### src/rtl/spi_reg_bank.sv
// spi_reg_bank: SPI mode-0 peripheral with a write-only register bank; define SPI_REG_BANK_READBACK_EN to add read frames on cipo
module spi_reg_bank #(
    parameter int NUM_REGS = 5,
    parameter int ADDR_W   = 7,
    parameter int DATA_W   = 8
) (
    input  logic                       clk,
    input  logic                       rst,
    input  logic                       sclk,
    input  logic                       ncs,
    input  logic                       copi,
    output logic                       cipo,
    output logic                       cipo_oe,
    output logic [NUM_REGS*DATA_W-1:0] regs_out,
    output logic                       wr_strobe,
    output logic [ADDR_W-1:0]          wr_addr
);
    localparam int MAX_W = ADDR_W > DATA_W ? ADDR_W : DATA_W;
    localparam int CNT_W = $clog2(MAX_W + 1);
    localparam logic [ADDR_W:0] NREGS = (ADDR_W + 1)'(NUM_REGS);

    typedef enum logic [2:0] {IDLE, RW, ADDR, DATA, HOLD} state_t;

    state_t             state_q, state_d;
    logic [CNT_W-1:0]   cnt_q, cnt_d;
    logic               rw_q, rw_d;
    logic [ADDR_W-1:0]  addr_q, addr_d, addr_nxt;
    logic [DATA_W-1:0]  data_q, data_d, data_nxt;
    logic [DATA_W-1:0]  regs_q [NUM_REGS];
    logic               wr_strobe_q;
    logic [ADDR_W-1:0]  wr_addr_q;
    logic [2:0]         sclk_q, ncs_q, copi_q;
    logic               sclk_rise, ncs_rise, ncs_fall, addr_last, data_last, commit;

    // two synchroniser stages plus one edge-detect stage per SPI input
    always_ff @(posedge clk or posedge rst) begin
        if (rst) begin
            sclk_q <= '0;
            ncs_q  <= '0;
            copi_q <= '0;
        end else begin
            sclk_q <= {sclk_q[1:0], sclk};
            ncs_q  <= {ncs_q[1:0], ncs};
            copi_q <= {copi_q[1:0], copi};
        end
    end

    assign sclk_rise = sclk_q[1] & ~sclk_q[2];
    assign ncs_rise  = ncs_q[1] & ~ncs_q[2];
    assign ncs_fall  = ~ncs_q[1] & ncs_q[2];
    assign addr_nxt  = ADDR_W'({addr_q, copi_q[2]});
    assign data_nxt  = DATA_W'({data_q, copi_q[2]});
    assign addr_last = cnt_q == CNT_W'(ADDR_W - 1);
    assign data_last = cnt_q == CNT_W'(DATA_W - 1);

    // frame sequencing; ncs release wins over a coincident sclk edge and decides the commit
    always_comb begin
        state_d = state_q;
        cnt_d   = cnt_q;
        rw_d    = rw_q;
        addr_d  = addr_q;
        data_d  = data_q;
        commit  = 1'b0;
        if (ncs_rise) begin
            state_d = IDLE;
            commit  = (state_q == HOLD) && rw_q && ({1'b0, addr_q} < NREGS);
        end else begin
            case (state_q)
                IDLE: begin
                    state_d = ncs_fall ? RW : IDLE;
                    cnt_d   = '0;
                end
                RW: if (sclk_rise) begin
                    rw_d    = copi_q[2];
                    state_d = ADDR;
                end
                ADDR: if (sclk_rise) begin
                    addr_d  = addr_nxt;
                    cnt_d   = addr_last ? '0 : cnt_q + CNT_W'(1);
                    state_d = addr_last ? DATA : ADDR;
                end
                DATA: if (sclk_rise) begin
                    data_d  = data_nxt;
                    cnt_d   = cnt_q + CNT_W'(1);
                    state_d = data_last ? HOLD : DATA;
                end
                default: ;
            endcase
        end
    end

    // frame state registers
    always_ff @(posedge clk or posedge rst) begin
        if (rst) begin
            state_q <= IDLE;
            cnt_q   <= '0;
            rw_q    <= 1'b0;
            addr_q  <= '0;
            data_q  <= '0;
        end else begin
            state_q <= state_d;
            cnt_q   <= cnt_d;
            rw_q    <= rw_d;
            addr_q  <= addr_d;
            data_q  <= data_d;
        end
    end

    // register bank, strobe and last-write address all update on the commit edge
    always_ff @(posedge clk or posedge rst) begin
        if (rst) begin
            for (int i = 0; i < NUM_REGS; i++) regs_q[i] <= '0;
            wr_strobe_q <= 1'b0;
            wr_addr_q   <= '0;
        end else begin
            wr_strobe_q <= commit;
            if (commit) wr_addr_q <= addr_q;
            for (int i = 0; i < NUM_REGS; i++) if (commit && addr_q == ADDR_W'(i)) regs_q[i] <= data_q;
        end
    end

    for (genvar g = 0; g < NUM_REGS; g++) begin : g_out
        assign regs_out[g*DATA_W +: DATA_W] = regs_q[g];
    end

    assign wr_strobe = wr_strobe_q;
    assign wr_addr   = wr_addr_q;

`ifdef SPI_REG_BANK_READBACK_EN
    logic [DATA_W-1:0] tx_q, tx_d, rd_word;
    logic              oe_q, oe_d, sclk_fall;

    assign sclk_fall = ~sclk_q[1] & sclk_q[2];

    // addressed register for readback, zero beyond the bank
    always_comb begin
        rd_word = '0;
        for (int i = 0; i < NUM_REGS; i++) if (addr_nxt == ADDR_W'(i)) rd_word = regs_q[i];
    end

    // load on the last address bit; the fall before the first data rise keeps the MSB on cipo
    always_comb begin
        tx_d = tx_q;
        oe_d = oe_q;
        if (ncs_rise) begin
            oe_d = 1'b0;
        end else if (state_q == ADDR && sclk_rise && addr_last && !rw_q) begin
            tx_d = rd_word;
            oe_d = 1'b1;
        end else if (oe_q && sclk_fall && (state_q == HOLD || cnt_q != '0)) begin
            tx_d = tx_q << 1;
        end
    end

    // readback shifter and output enable
    always_ff @(posedge clk or posedge rst) begin
        if (rst) begin
            tx_q <= '0;
            oe_q <= 1'b0;
        end else begin
            tx_q <= tx_d;
            oe_q <= oe_d;
        end
    end

    assign cipo    = oe_q & tx_q[DATA_W-1];
    assign cipo_oe = oe_q;
`else
    assign cipo    = 1'b0;
    assign cipo_oe = 1'b0;
`endif
endmodule
### config.mk
export PLATFORM = ihp-sg13g2
export DESIGN_NAME = spi_reg_bank
export DESIGN_NICKNAME = d
export VERILOG_FILES = /design/src/rtl/spi_reg_bank.sv
export SDC_FILE = /design/constraint.sdc
export NUM_CORES = 1
export LEC_CHECK = 0
export BUFFER_PORTS_ARGS = -buffer_cell sg13g2_buf_4
export CAP_MARGIN = 0
export CELL_PAD_IN_SITES_DETAIL_PLACEMENT = 0
export CELL_PAD_IN_SITES_GLOBAL_PLACEMENT = 1
export CORE_UTILIZATION = 51
export DETAILED_ROUTE_END_ITERATION = 8
export PLACE_DENSITY_LB_ADDON = 0.1
export SKIP_CTS_REPAIR_TIMING = 1
export SKIP_LAST_GASP = 1
export SLEW_MARGIN = 20
export SYNTH_ARGS = -nofsm -noshare
export SYNTH_HDL_FRONTEND = slang
export SYNTH_SLANG_ARGS = --single-unit
### constraint.sdc
create_clock -name clk -period 4 [get_ports clk]
set_input_delay 0.2 -clock clk [delete_from_list [all_inputs] [get_ports clk]]
set_output_delay 0.2 -clock clk [all_outputs]
set_load 0.005 [all_outputs]
# Word level (Yosys, flattened, before mapping)
# Index checks and enable logic that the tools add are counted.
[totals] elab_cells=68 regBits=80 out_inout_bits=50
[classes] n_lt_le_gt_ge=1 mux=13 n_reduce_logical=16 n_eq_ne=15 n_addsub=1 bitwise_logic=7
[op_table] op="2-to-1 mux 3 bit" count=5
[op_table] op="equality test 7 x 2 -> 1 bit, second input constant" count=2
[op_table] op="2-to-1 mux 4 bit" count=3
[op_table] op="one-hot mux 3 bit (4 select lines)" count=1
[op_table] op="one-hot mux 4 bit (3 select lines)" count=1
[op_table] op="inequality test 3 bit, second input constant" count=3
[op_table] op="AND reduction 3 bit" count=3
[op_table] op="equality test 4 x 3 -> 1 bit, second input constant" count=2
[op_table] op="AND reduction 4 bit" count=2
[op_table] op="equality test 7 x 1 -> 1 bit, second input constant" count=1
[op_table] op="equality test 7 x 3 -> 1 bit, second input constant" count=1
[op_table] op="logical AND 1 bit" count=7
[op_table] op="logical NOT 7 bit" count=1
[op_table] op="< comparator 7 x 3 -> 1 bit, second input constant" count=1
[op_table] op="equality test 3 x 2 -> 1 bit, second input constant" count=2
[op_table] op="nonzero test 5 bit" count=1
[op_table] op="adder 4 x 1 -> 4 bit, second input constant" count=1
[op_table] op="inequality test 2 bit, second input constant" count=2
[op_table] op="inverter 1 bit" count=4
[op_table] op="bitwise AND 1 bit" count=3
[op_table] op="equality test 3 x 1 -> 1 bit, second input constant" count=1
[op_table] op="equality test 3 bit, second input constant" count=1
[op_table] op="logical NOT 3 bit" count=1
[op_table] op="2-to-1 mux 1 bit" count=3
[op_table] op="nonzero test 3 bit" count=1

# Longest topological paths before layout
# Gate-level depths: netlist of the first run.
[logic_depth] depth_word=5 mapped_depth=7 depth_no_buf=4

# Least setup slack after synthesis of the first run
# OpenSTA, ideal clock, no wires.
[synth_path] path_type="register -> register" start="register state_q[0]" end="register regs_q, in the netlist regs_out[0]" setup_ns=0.122 arrival_ns=1.161 n_path_buf=1 path_stages_with_launch=6 t_required_ns=3.878 slack_ns=2.717 path_cell_list="dfrbpq_1 -> buf_8 -> nor4_2 -> nand4_1 -> nor4_2 -> mux2_1"
[synth_between] elab_chain_cells=5
[synth_rtl] element="start, declared" line="24" source="state_t state_q, state_d;"
[synth_rtl] element="start signal, assigned" line="101" source="state_q <= state_d;"
[synth_rtl] element="equality test 3 bit" line="66" source="commit = (state_q == HOLD) && rw_q && ({1'b0, addr_q} < NREGS);"
[synth_rtl] element="logical AND 1 bit (2 in series)" line="66"
[synth_rtl] element="2-to-1 mux 1 bit" line="64" source="if (ncs_rise) begin"
[synth_rtl] element="logical AND 1 bit" line="118" source="for (int i = 0; i < NUM_REGS; i++) if (commit && addr_q == ADDR_W'(i)) regs_q[i] <= data_q;"
[synth_rtl] element="end, declared" line="29" source="logic [DATA_W-1:0] regs_q [NUM_REGS];"
# Every way passes these cells.
# A chain may end at the register's enable or synchronous reset.

# Worst setup path in the final report of the first run
[layout_path] start="register ncs_q[1]" end="register regs_q, in the netlist regs_out[25]"
[layout_between] elab_chain_cells=3
[layout_rtl] element="start, declared" line="32" source="logic [2:0] sclk_q, ncs_q, copi_q;"
[layout_rtl] element="start signal, assigned" line="43" source="ncs_q <= {ncs_q[1:0], ncs};"
[layout_rtl] element="bitwise AND 1 bit" line="49" source="assign ncs_rise = ncs_q[1] & ~ncs_q[2];"
[layout_rtl] element="2-to-1 mux 1 bit" line="64"
[layout_rtl] element="logical AND 1 bit" line="118"
# Every way passes these cells.

==> impl_metrics.yaml, run 1 <==
run_status:
  violations: "fanout limit"
  status: "finished, violations left"
critical_path:
  cpMaxStageDelayCell: "nand4_1"
  required_ps: 4210
  worst-setup-path-type: "reg2reg"
  crit_path_cell_trace: "nor2b_2, and4_1, nand4_1, mux2_1"
  arrival_ps: 1880
  endpoint_kind: "flop"
  rr_startpoint: "ncs_q[1]"
  regToRegSetupSlack_ps: 2330
  startpoint_type: "flop"
  crit_start: "ncs_q[1]"
  cpPeakStageDelay_ps: 600
  cp_max_fo: 8
yosys:
  yosysSeqAreaShare_pct: 67.2
  synth-xor-area-share_pct: 0
  synth.area.top_cells: "dfrbpq_1 67%, mux2_1 19%, o21ai_1 1.4%"
  synth_compound_area_share_pct: 3.36
  synth_top_area_cell: "dfrbpq_1"
  synth.top_cell.area_share_pct: 67.2
  synth_area_um2: 5830
  avgSynthCellArea_um2: 25.9
  synth_cell_types: 27
  synth_top_flop_cell: "dfrbpq_1"
  synth_warnings: 1
  synth.most_common_cell: "dfrbpq_1"
  synth_comb_area_leader: "multiplexers"
  synth_mux_area_share_pct: 18.7
  netlist_instances: 225
  synth_commonest_cells: "80 x dfrbpq_1, 60 x mux2_1, 9 x o21ai_1"
  synth-simple-area-share_pct: 8.09
  ys_ff_latch: 80
place:
  portBuffers: 52
  hpwl_mm: 6.52
  gp_congestion: 0.478
  placedCellCount: 282
job:
  drv_cap: 0
routing:
  ant_nets: 0
  drt-vias-per-instance: 6.11
  num_vias: 1846
  drt-total-wl_mm: 8.80
  drt_iter0_markers: 91
  firstDrtPassIters: 4
  drc: 0
  routedWlPerCell_um: 29.2
power_and_ir_drop:
  ir_worst_vdd_mv: 2.75
  pwr_density_cell_nw_per_um2: 251
  p_leak_uw: 0.294
timing:
  tightest_slew_ps: 684
  finalMaxSlewViolations: 0
  fin_crit_ps: 1670
  setup_tns_ps: 0
  fin_skew_ps: 3.61
  finalHoldViolations: 0
  rsz0062_at_grt: "false"
  slew_headroom_pct: 72.7
  fin_crit_sh_pct: 41.7
  max_freq_mhz: 599
  fanout_violations: 1
  setup_viol: 0
global_routing:
  gr-usage-all-layers_pct: 6.56
  gr-total-overflow: 0
  grt_pass1_wl_mm: 14.1
  antenna_found_initial: 0
  grt_max_degree: 17
  grt_pass1_vias: 2039
layout:
  area_growth_pct: 20.7
  drive_gt1_share_pct: 24.2
  n_antenna_cell: 0
  final_cells: 302
  final_core_util_pct: 64.7
  fin_nets: 309
clock_tree:
  clockBufferDepth: 2
  cts.sinks: 80
  clkLatencyLatePin_ps: 330
  cts-root-buf: "buf_4"
  clkSlewWorstSetupHoldPaths_ps: 30
  cts_buffers: 17
  cts_tree: "done"
  htreeDepth: 4
min_path:
  hp-class: "in2async"
die:
  die_area_um2: 20100
  die_h_um: 142
  core_um2: 10900
  n_tap_cell: 0
  io_pins: 55
  placementRows: 27
  initial_core_util_pct: 53.6
  die_w_um: 142
[cells by family after synthesis]
logic type | count (synthesis)
compound gates | 19
buf+inv | 19
flops | 80
other cells | 1
simple gates | 46
mux | 60
[report_power, final]
group          switching (µW)  internal, µW  total, µW
registers                32.8          1130       1170
clock network             193           301        494
logic                    59.5          48.9        108
[final timing paths]
kind,to,depth (start not counted)
max in group asynchronous,copi_q[1],6
worst max-delay path,regs_out[25],4
worst min register to register,copi_q[1],0
worst max register to register,regs_out[25],4
worst min-delay path,regs_out[36],2
min in group clk,copi_q[1],0
[stage by stage]
| step | hold WS (ps) | cell area [µm²] | power, µW | setup WS (ps) |
|---|---|---|---|---|
| 3_5_place_dp | 186 | 6600 | 1280 | 2280 |
| 3_3_place_gp | 185 | 6600 | 1280 | 2340 |
| 4_1_cts | -63.0 | 6990 | 1780 | 2280 |
| 2_1_floorplan | 184 | 5840 | 1270 | 2200 |
| 6_report | 149 | 7040 | 1770 | 2330 |
| 5_1_grt | 132 | 7040 | 1830 | 2200 |
[cells in the final DEF, fill, tap and decap left out]
cell type      netlist  routed
nor2b_2              1       1
buf_4                1      53
or2_1                2       2
nand2b_1             4       4
a21o_1               2       2
nor2b_1              4       4
nor4_2               3       3
nand4_1              2       2
nor4_1               2       2
or3_1                1       1
o21ai_1              9       9
nand2_1              5       5
dfrbpq_1            80      80
dlygate4sd3_1        0       3
buf_8                1      16
tielo                1       2
a221oi_1             3       3
and4_1               3       3
nand3b_1             2       2
nor3_1               2       2
inv_1                8       8
nor2_1               7       7
nand3_1              3       3
a21oi_1              5       5
buf_1                7      15
mux2_1              60      60
and2_1               5       5
[sequential cells by signal (all words and copies together) (netlist names)]
name and flops:
addr_q 7, cnt_q 4, copi_q 3, data_q 8
ncs_q 3, regs_out 40, rw_q 1, sclk_q 3
state_q 3, wr_addr 7, wr_strobe 1
[worst max-delay path: cells and delay by family, from the launching register on]
family / cells / cell delay (ps)
mux: 1 / 260
simple gates: 3 / 1080
flops: 1 / 220
[routing by layer]
layer,up-vias,part of all wire (%),wire length (µm),global-route usage [%]
Metal5,-,0,0,0
Metal2,832,54,4730,16.2
Metal1,1012,-,-,-
Metal3,2,46,4070,10.6
Metal4,0,0.057,5,0
[cell type report]
class                      instances  area (µm²)
fill                             497        3840
multi-input combinational        125        1760
tie                                2        14.5
inverter                           8        43.5
timing repair buffer              70         913
sequential                        80        3920
clock buffer                      17         392
Note: power is estimated with default switching activity, not from simulation.
==> run 2: changes to the inputs <==
- CORE_UTILIZATION: 51 -> 47
- clock period: 4 -> 1.6 ns (I/O delays scaled with it)
==> run 2 against run 1 <==
Against the previous run:
- the flow still finishes with violations (fanout limit)
- worst hold slack improved by 41 ps
- first-iteration DRC count increased by 11%
- clock skew increased by 0.61 ps
- register-to-register slack got worse by 2100 ps
- power increased to 2.5 times the previous value
- sequential share of layout area decreased by 0.90 points
- cell count increased by 4.3%
- combinational power increased to 2.5 times the previous value
- critical path type unchanged
- global-route usage decreased by 0.21 points
- utilization decreased by 5.9 points
==> impl_metrics.yaml, run 2 (same netlist as run 1, synthesis figures left out) <==
die:
  initial_core_util_pct: 48.0
  die_w_um: 146
  placementRows: 29
  die_area_um2: 21400
  io_pins: 55
  die_h_um: 146
  n_tap_cell: 0
  core_um2: 12200
timing:
  fin_crit_ps: 1350
  fanout_violations: 1
  finalHoldViolations: 0
  slew_headroom_pct: 88.6
  tightest_slew_ps: 286
  setup_tns_ps: 0
  worst_hold_slack_ps: 190
  fin_crit_sh_pct: 84.3
  setup_viol: 0
  rsz0062_at_grt: "false"
  max_freq_mhz: 742
  fin_skew_ps: 4.23
  finalMaxSlewViolations: 0
place:
  gp_congestion: 0.471
  post_dp_cell_area_um2: 6700
  portBuffers: 52
  hpwl_mm: 6.86
  placedCellCount: 294
clock_tree:
  clkSlewWorstSetupHoldPaths_ps: 40
  htreeDepth: 4
  clkLatencyLatePin_ps: 330
  cts-root-buf: "buf_4"
  clockBufferDepth: 2
  cts_tree: "done"
  cts.sinks: 80
  cts_buffers: 17
critical_path:
  required_ps: 1810
  cpPeakStageDelay_ps: 260
  startpoint_type: "flop"
  regToRegSetupSlack_ps: 250
  critPathTopFamily: "simple AND/OR/NAND/NOR gates"
  cp_max_fo: 8
  crit_buf_inv: 1
  endpoint_kind: "flop"
  arrival_ps: 1560
  worst-setup-path-type: "reg2reg"
  cpMaxStageDelayCell: "and4_1"
  crit_path_cell_trace: "nor4_2, and4_1, nand4_1, buf_1, mux2_1"
min_path:
  hp-class: "reg2reg"
routing:
  num_vias: 1919
  ant_nets: 0
  routedWlPerCell_um: 29.2
  drt_iter0_markers: 101
  firstDrtPassIters: 4
  drc: 0
  drt-vias-per-instance: 6.09
  drt-total-wl_mm: 9.20
global_routing:
  grt_pass1_wl_mm: 14.7
  antenna_found_initial: 0
  gr-usage-all-layers_pct: 6.35
  gr-total-overflow: 0
  grt_max_degree: 17
  grt_pass1_vias: 2051
run_status:
  status: "finished, violations left"
  violations: "fanout limit"
job:
  drv_cap: 0
layout:
  final_cells: 315
  fin_nets: 322
  layout_commonest_cell: "dfrbpq_1"
  stdcell_area_um2: 7150
  largest_reg_flops: 40
  drive_gt1_share_pct: 24.4
  area_growth_pct: 22.6
  layout_common_cells: "80 x dfrbpq_1, 60 x mux2_1, 54 x buf_4, 24 x buf_1, 16 x buf_8"
  fillerInstances: 581
  n_antenna_cell: 0
power_and_ir_drop:
  ir_worst_vdd_mv: 5.30
  pwr_density_cell_nw_per_um2: 620
  p_leak_uw: 0.371
  p_total_uw: 4430
-- run 2: stage by stage --
| step | worst slack, ps | utilization, % |
|---|---|---|
| global placement | 307 | 55.1 |
| floorplan | 317 | - |
| finish | 252 | 58.9 |
| CTS | 239 | 58.3 |
| detailed placement | 249 | 55.1 |
| global route | 153 | 58.9 |
-- run 2: area by class of cell --
cell class / count / area [µm²] / share of cell area (%)
inverter: 8 / 45.4 / 0.634
timing repair buffer: 83 / 1030 / 14.4
tie: 2 / 14.5 / 0.203
sequential: 80 / 3920 / 54.8
clock buffer: 17 / 392 / 5.48
multi-input combinational: 125 / 1760 / 24.5
-- run 2: power by group --
part / switching [µW] / internal [µW]
Clock: 485 / 752
Combinational: 149 / 126
Sequential: 86.3 / 2830
Total: 721 / 3710
-- run 2: per-layer routing --
layer | GRT usage, % | part of all wire, % | wire length (µm)
Metal5 | 0 | 0 | 0
Metal4 | 0 | 0.49 | 45
Metal3 | 9.68 | 43 | 3980
Metal2 | 16.5 | 56 | 5170
-- run 2: path summary, 6_finish.rpt --
kind                            startpoint           end  depth (start not counted)
max in group asynchronous              rst     addr_q[2]                          5
worst min register to register    ncs_q[0]      ncs_q[1]                          0
worst max register to register   addr_q[3]  regs_out[25]                          5
worst max-delay path             addr_q[3]  regs_out[25]                          5
min in group asynchronous              rst   regs_out[1]                          3
worst min-delay path              ncs_q[0]      ncs_q[1]                          0
==> run 3: changes to the inputs <==
- CORE_UTILIZATION: 47 -> 42
- clock period: 1.6 -> 1.1 ns (I/O delays scaled with it)
==> run 3 against run 2 <==
Against the previous run:
- the run ends with fanout limit, setup timing unresolved
- design area up 5.8%
- routed wire length increased by 4.9%
- largest power group unchanged
- setup slack got worse by 320 ps
- global-route usage is 0.47 points lower
- cell count is 9.2% higher
==> impl_metrics.yaml, run 3 (same netlist as run 1, synthesis figures left out) <==
clock_tree:
  clkSlewWorstSetupHoldPaths_ps: 30
  cts.sinks: 80
  cts_tree: "done"
  clkLatencyLatePin_ps: 330
  cts_buffers: 17
  htreeDepth: 4
  clockBufferDepth: 2
  cts-root-buf: "buf_4"
run_status:
  violations: "fanout limit, setup timing"
  status: "finished, violations left"
place:
  hpwl_mm: 7.17
  gp_congestion: 0.501
  post_dp_cell_area_um2: 6990
  portBuffers: 52
die:
  initial_core_util_pct: 43.9
  die_h_um: 153
  core_um2: 13300
  n_tap_cell: 0
  die_w_um: 153
  io_pins: 55
  placementRows: 30
  die_area_um2: 23400
layout:
  fillerInstances: 657
  fin_nets: 351
  drive_gt1_share_pct: 29.1
  n_antenna_cell: 0
  final_core_util_pct: 57.0
  stdcell_area_um2: 7570
  largest_reg_flops: 40
  layout_common_cells: "78 x dfrbpq_1, 60 x mux2_1, 57 x buf_4, 38 x buf_1, 23 x buf_8"
  area_growth_pct: 29.7
  layout_commonest_cell: "dfrbpq_1"
timing:
  fanout_violations: 1
  fin_crit_ps: 1170
  finalMaxSlewViolations: 0
  finalHoldViolations: 0
  fin_crit_sh_pct: 106
  max_freq_mhz: 854
  slew_headroom_pct: 91.4
  layout_setup_ws_ps: -70.6
  worst_hold_slack_ps: 106
  tightest_slew_ps: 216
  rsz0062_at_grt: "true"
  fin_skew_ps: 2.46
  setup_tns_ps: -1570
  setup_viol: 40
routing:
  firstDrtPassIters: 4
  drc: 0
  drt-total-wl_mm: 9.65
  num_vias: 2019
  drt_iter0_markers: 95
  routedWlPerCell_um: 28.1
  drt-vias-per-instance: 5.87
  ant_nets: 0
critical_path:
  endpoint_kind: "flop"
  required_ps: 1310
  startpoint_type: "flop"
  cp_max_fo: 8
  arrival_ps: 1380
  worst-setup-path-type: "reg2reg"
global_routing:
  gr-usage-all-layers_pct: 5.88
  antenna_found_initial: 0
  grt_max_degree: 17
  grt_pass1_wl_mm: 15.0
  gr-total-overflow: 0
  grt_pass1_vias: 2140
power_and_ir_drop:
  p_total_uw: 6570
  p_leak_uw: 0.422
  pwr_density_cell_nw_per_um2: 868
  ir_worst_vdd_mv: 10.0
min_path:
  hp-class: "in2async"
job:
  drv_cap: 0
==> run 3: cell types whose count changed in the layout (fill, tap and decap cells not counted), sizes merged <==
cell / previous run / this run
buf: 96 / 126
dlygate4sd3: 4 / 3
==> run 3: final cells by class <==
cell class                 instances  area [µm²]  area share, %
clock buffer                      17         392           5.18
inverter                           8        45.4          0.599
multi-input combinational        125        1780           23.5
sequential                        80        3920           51.8
tie                                2        14.5          0.192
timing repair buffer             112        1410           18.7
==> run 3: final timing paths <==
kind,from,end,slack [ps],cells past startpoint
worst max-delay path,state_q[1],regs_out[7],-70,6
worst min-delay path,rst,data_q[4],110,3
worst max register to register,state_q[1],regs_out[7],-70,6
worst min register to register,ncs_q[0],ncs_q[1],190,0
max in group asynchronous,rst,regs_out[2],720,4
min in group clk,ncs,ncs_q[0],190,2
==> run 3: power by group <==
| part | internal, µW | switching, µW |
|---|---|---|
| sequential | 4120 | 109 |
| combinational | 269 | 259 |
| clock | 1090 | 710 |
==> run 3: stage by stage <==
| step | std cells | setup WS (ps) |
|---|---|---|
| 6_report | 344 | -70.6 |
| 5_1_grt | 344 | -119 |
| 4_1_cts | 336 | -77.0 |
| 3_5_place_dp | 319 | -58.8 |
| 3_3_place_gp | 319 | -62.8 |
| 2_1_floorplan | 226 | -182 |
==> run 3: metal layers <==
layer	track usage [%]	vias up	wire length [µm]
Metal1	-	1101	-
Metal2	15.1	909	5280
Metal3	9.14	9	4310
Metal4	0	0	59
Metal5	0	-	0
==> run 3: worst max-delay path: stages (launching register included) <==
cell and delay [ps]:
dfrbpq_2 190, nor4_2 170, nand4_1 130, buf_2 120, nor4_2 150, buf_8 130
mux2_1 160
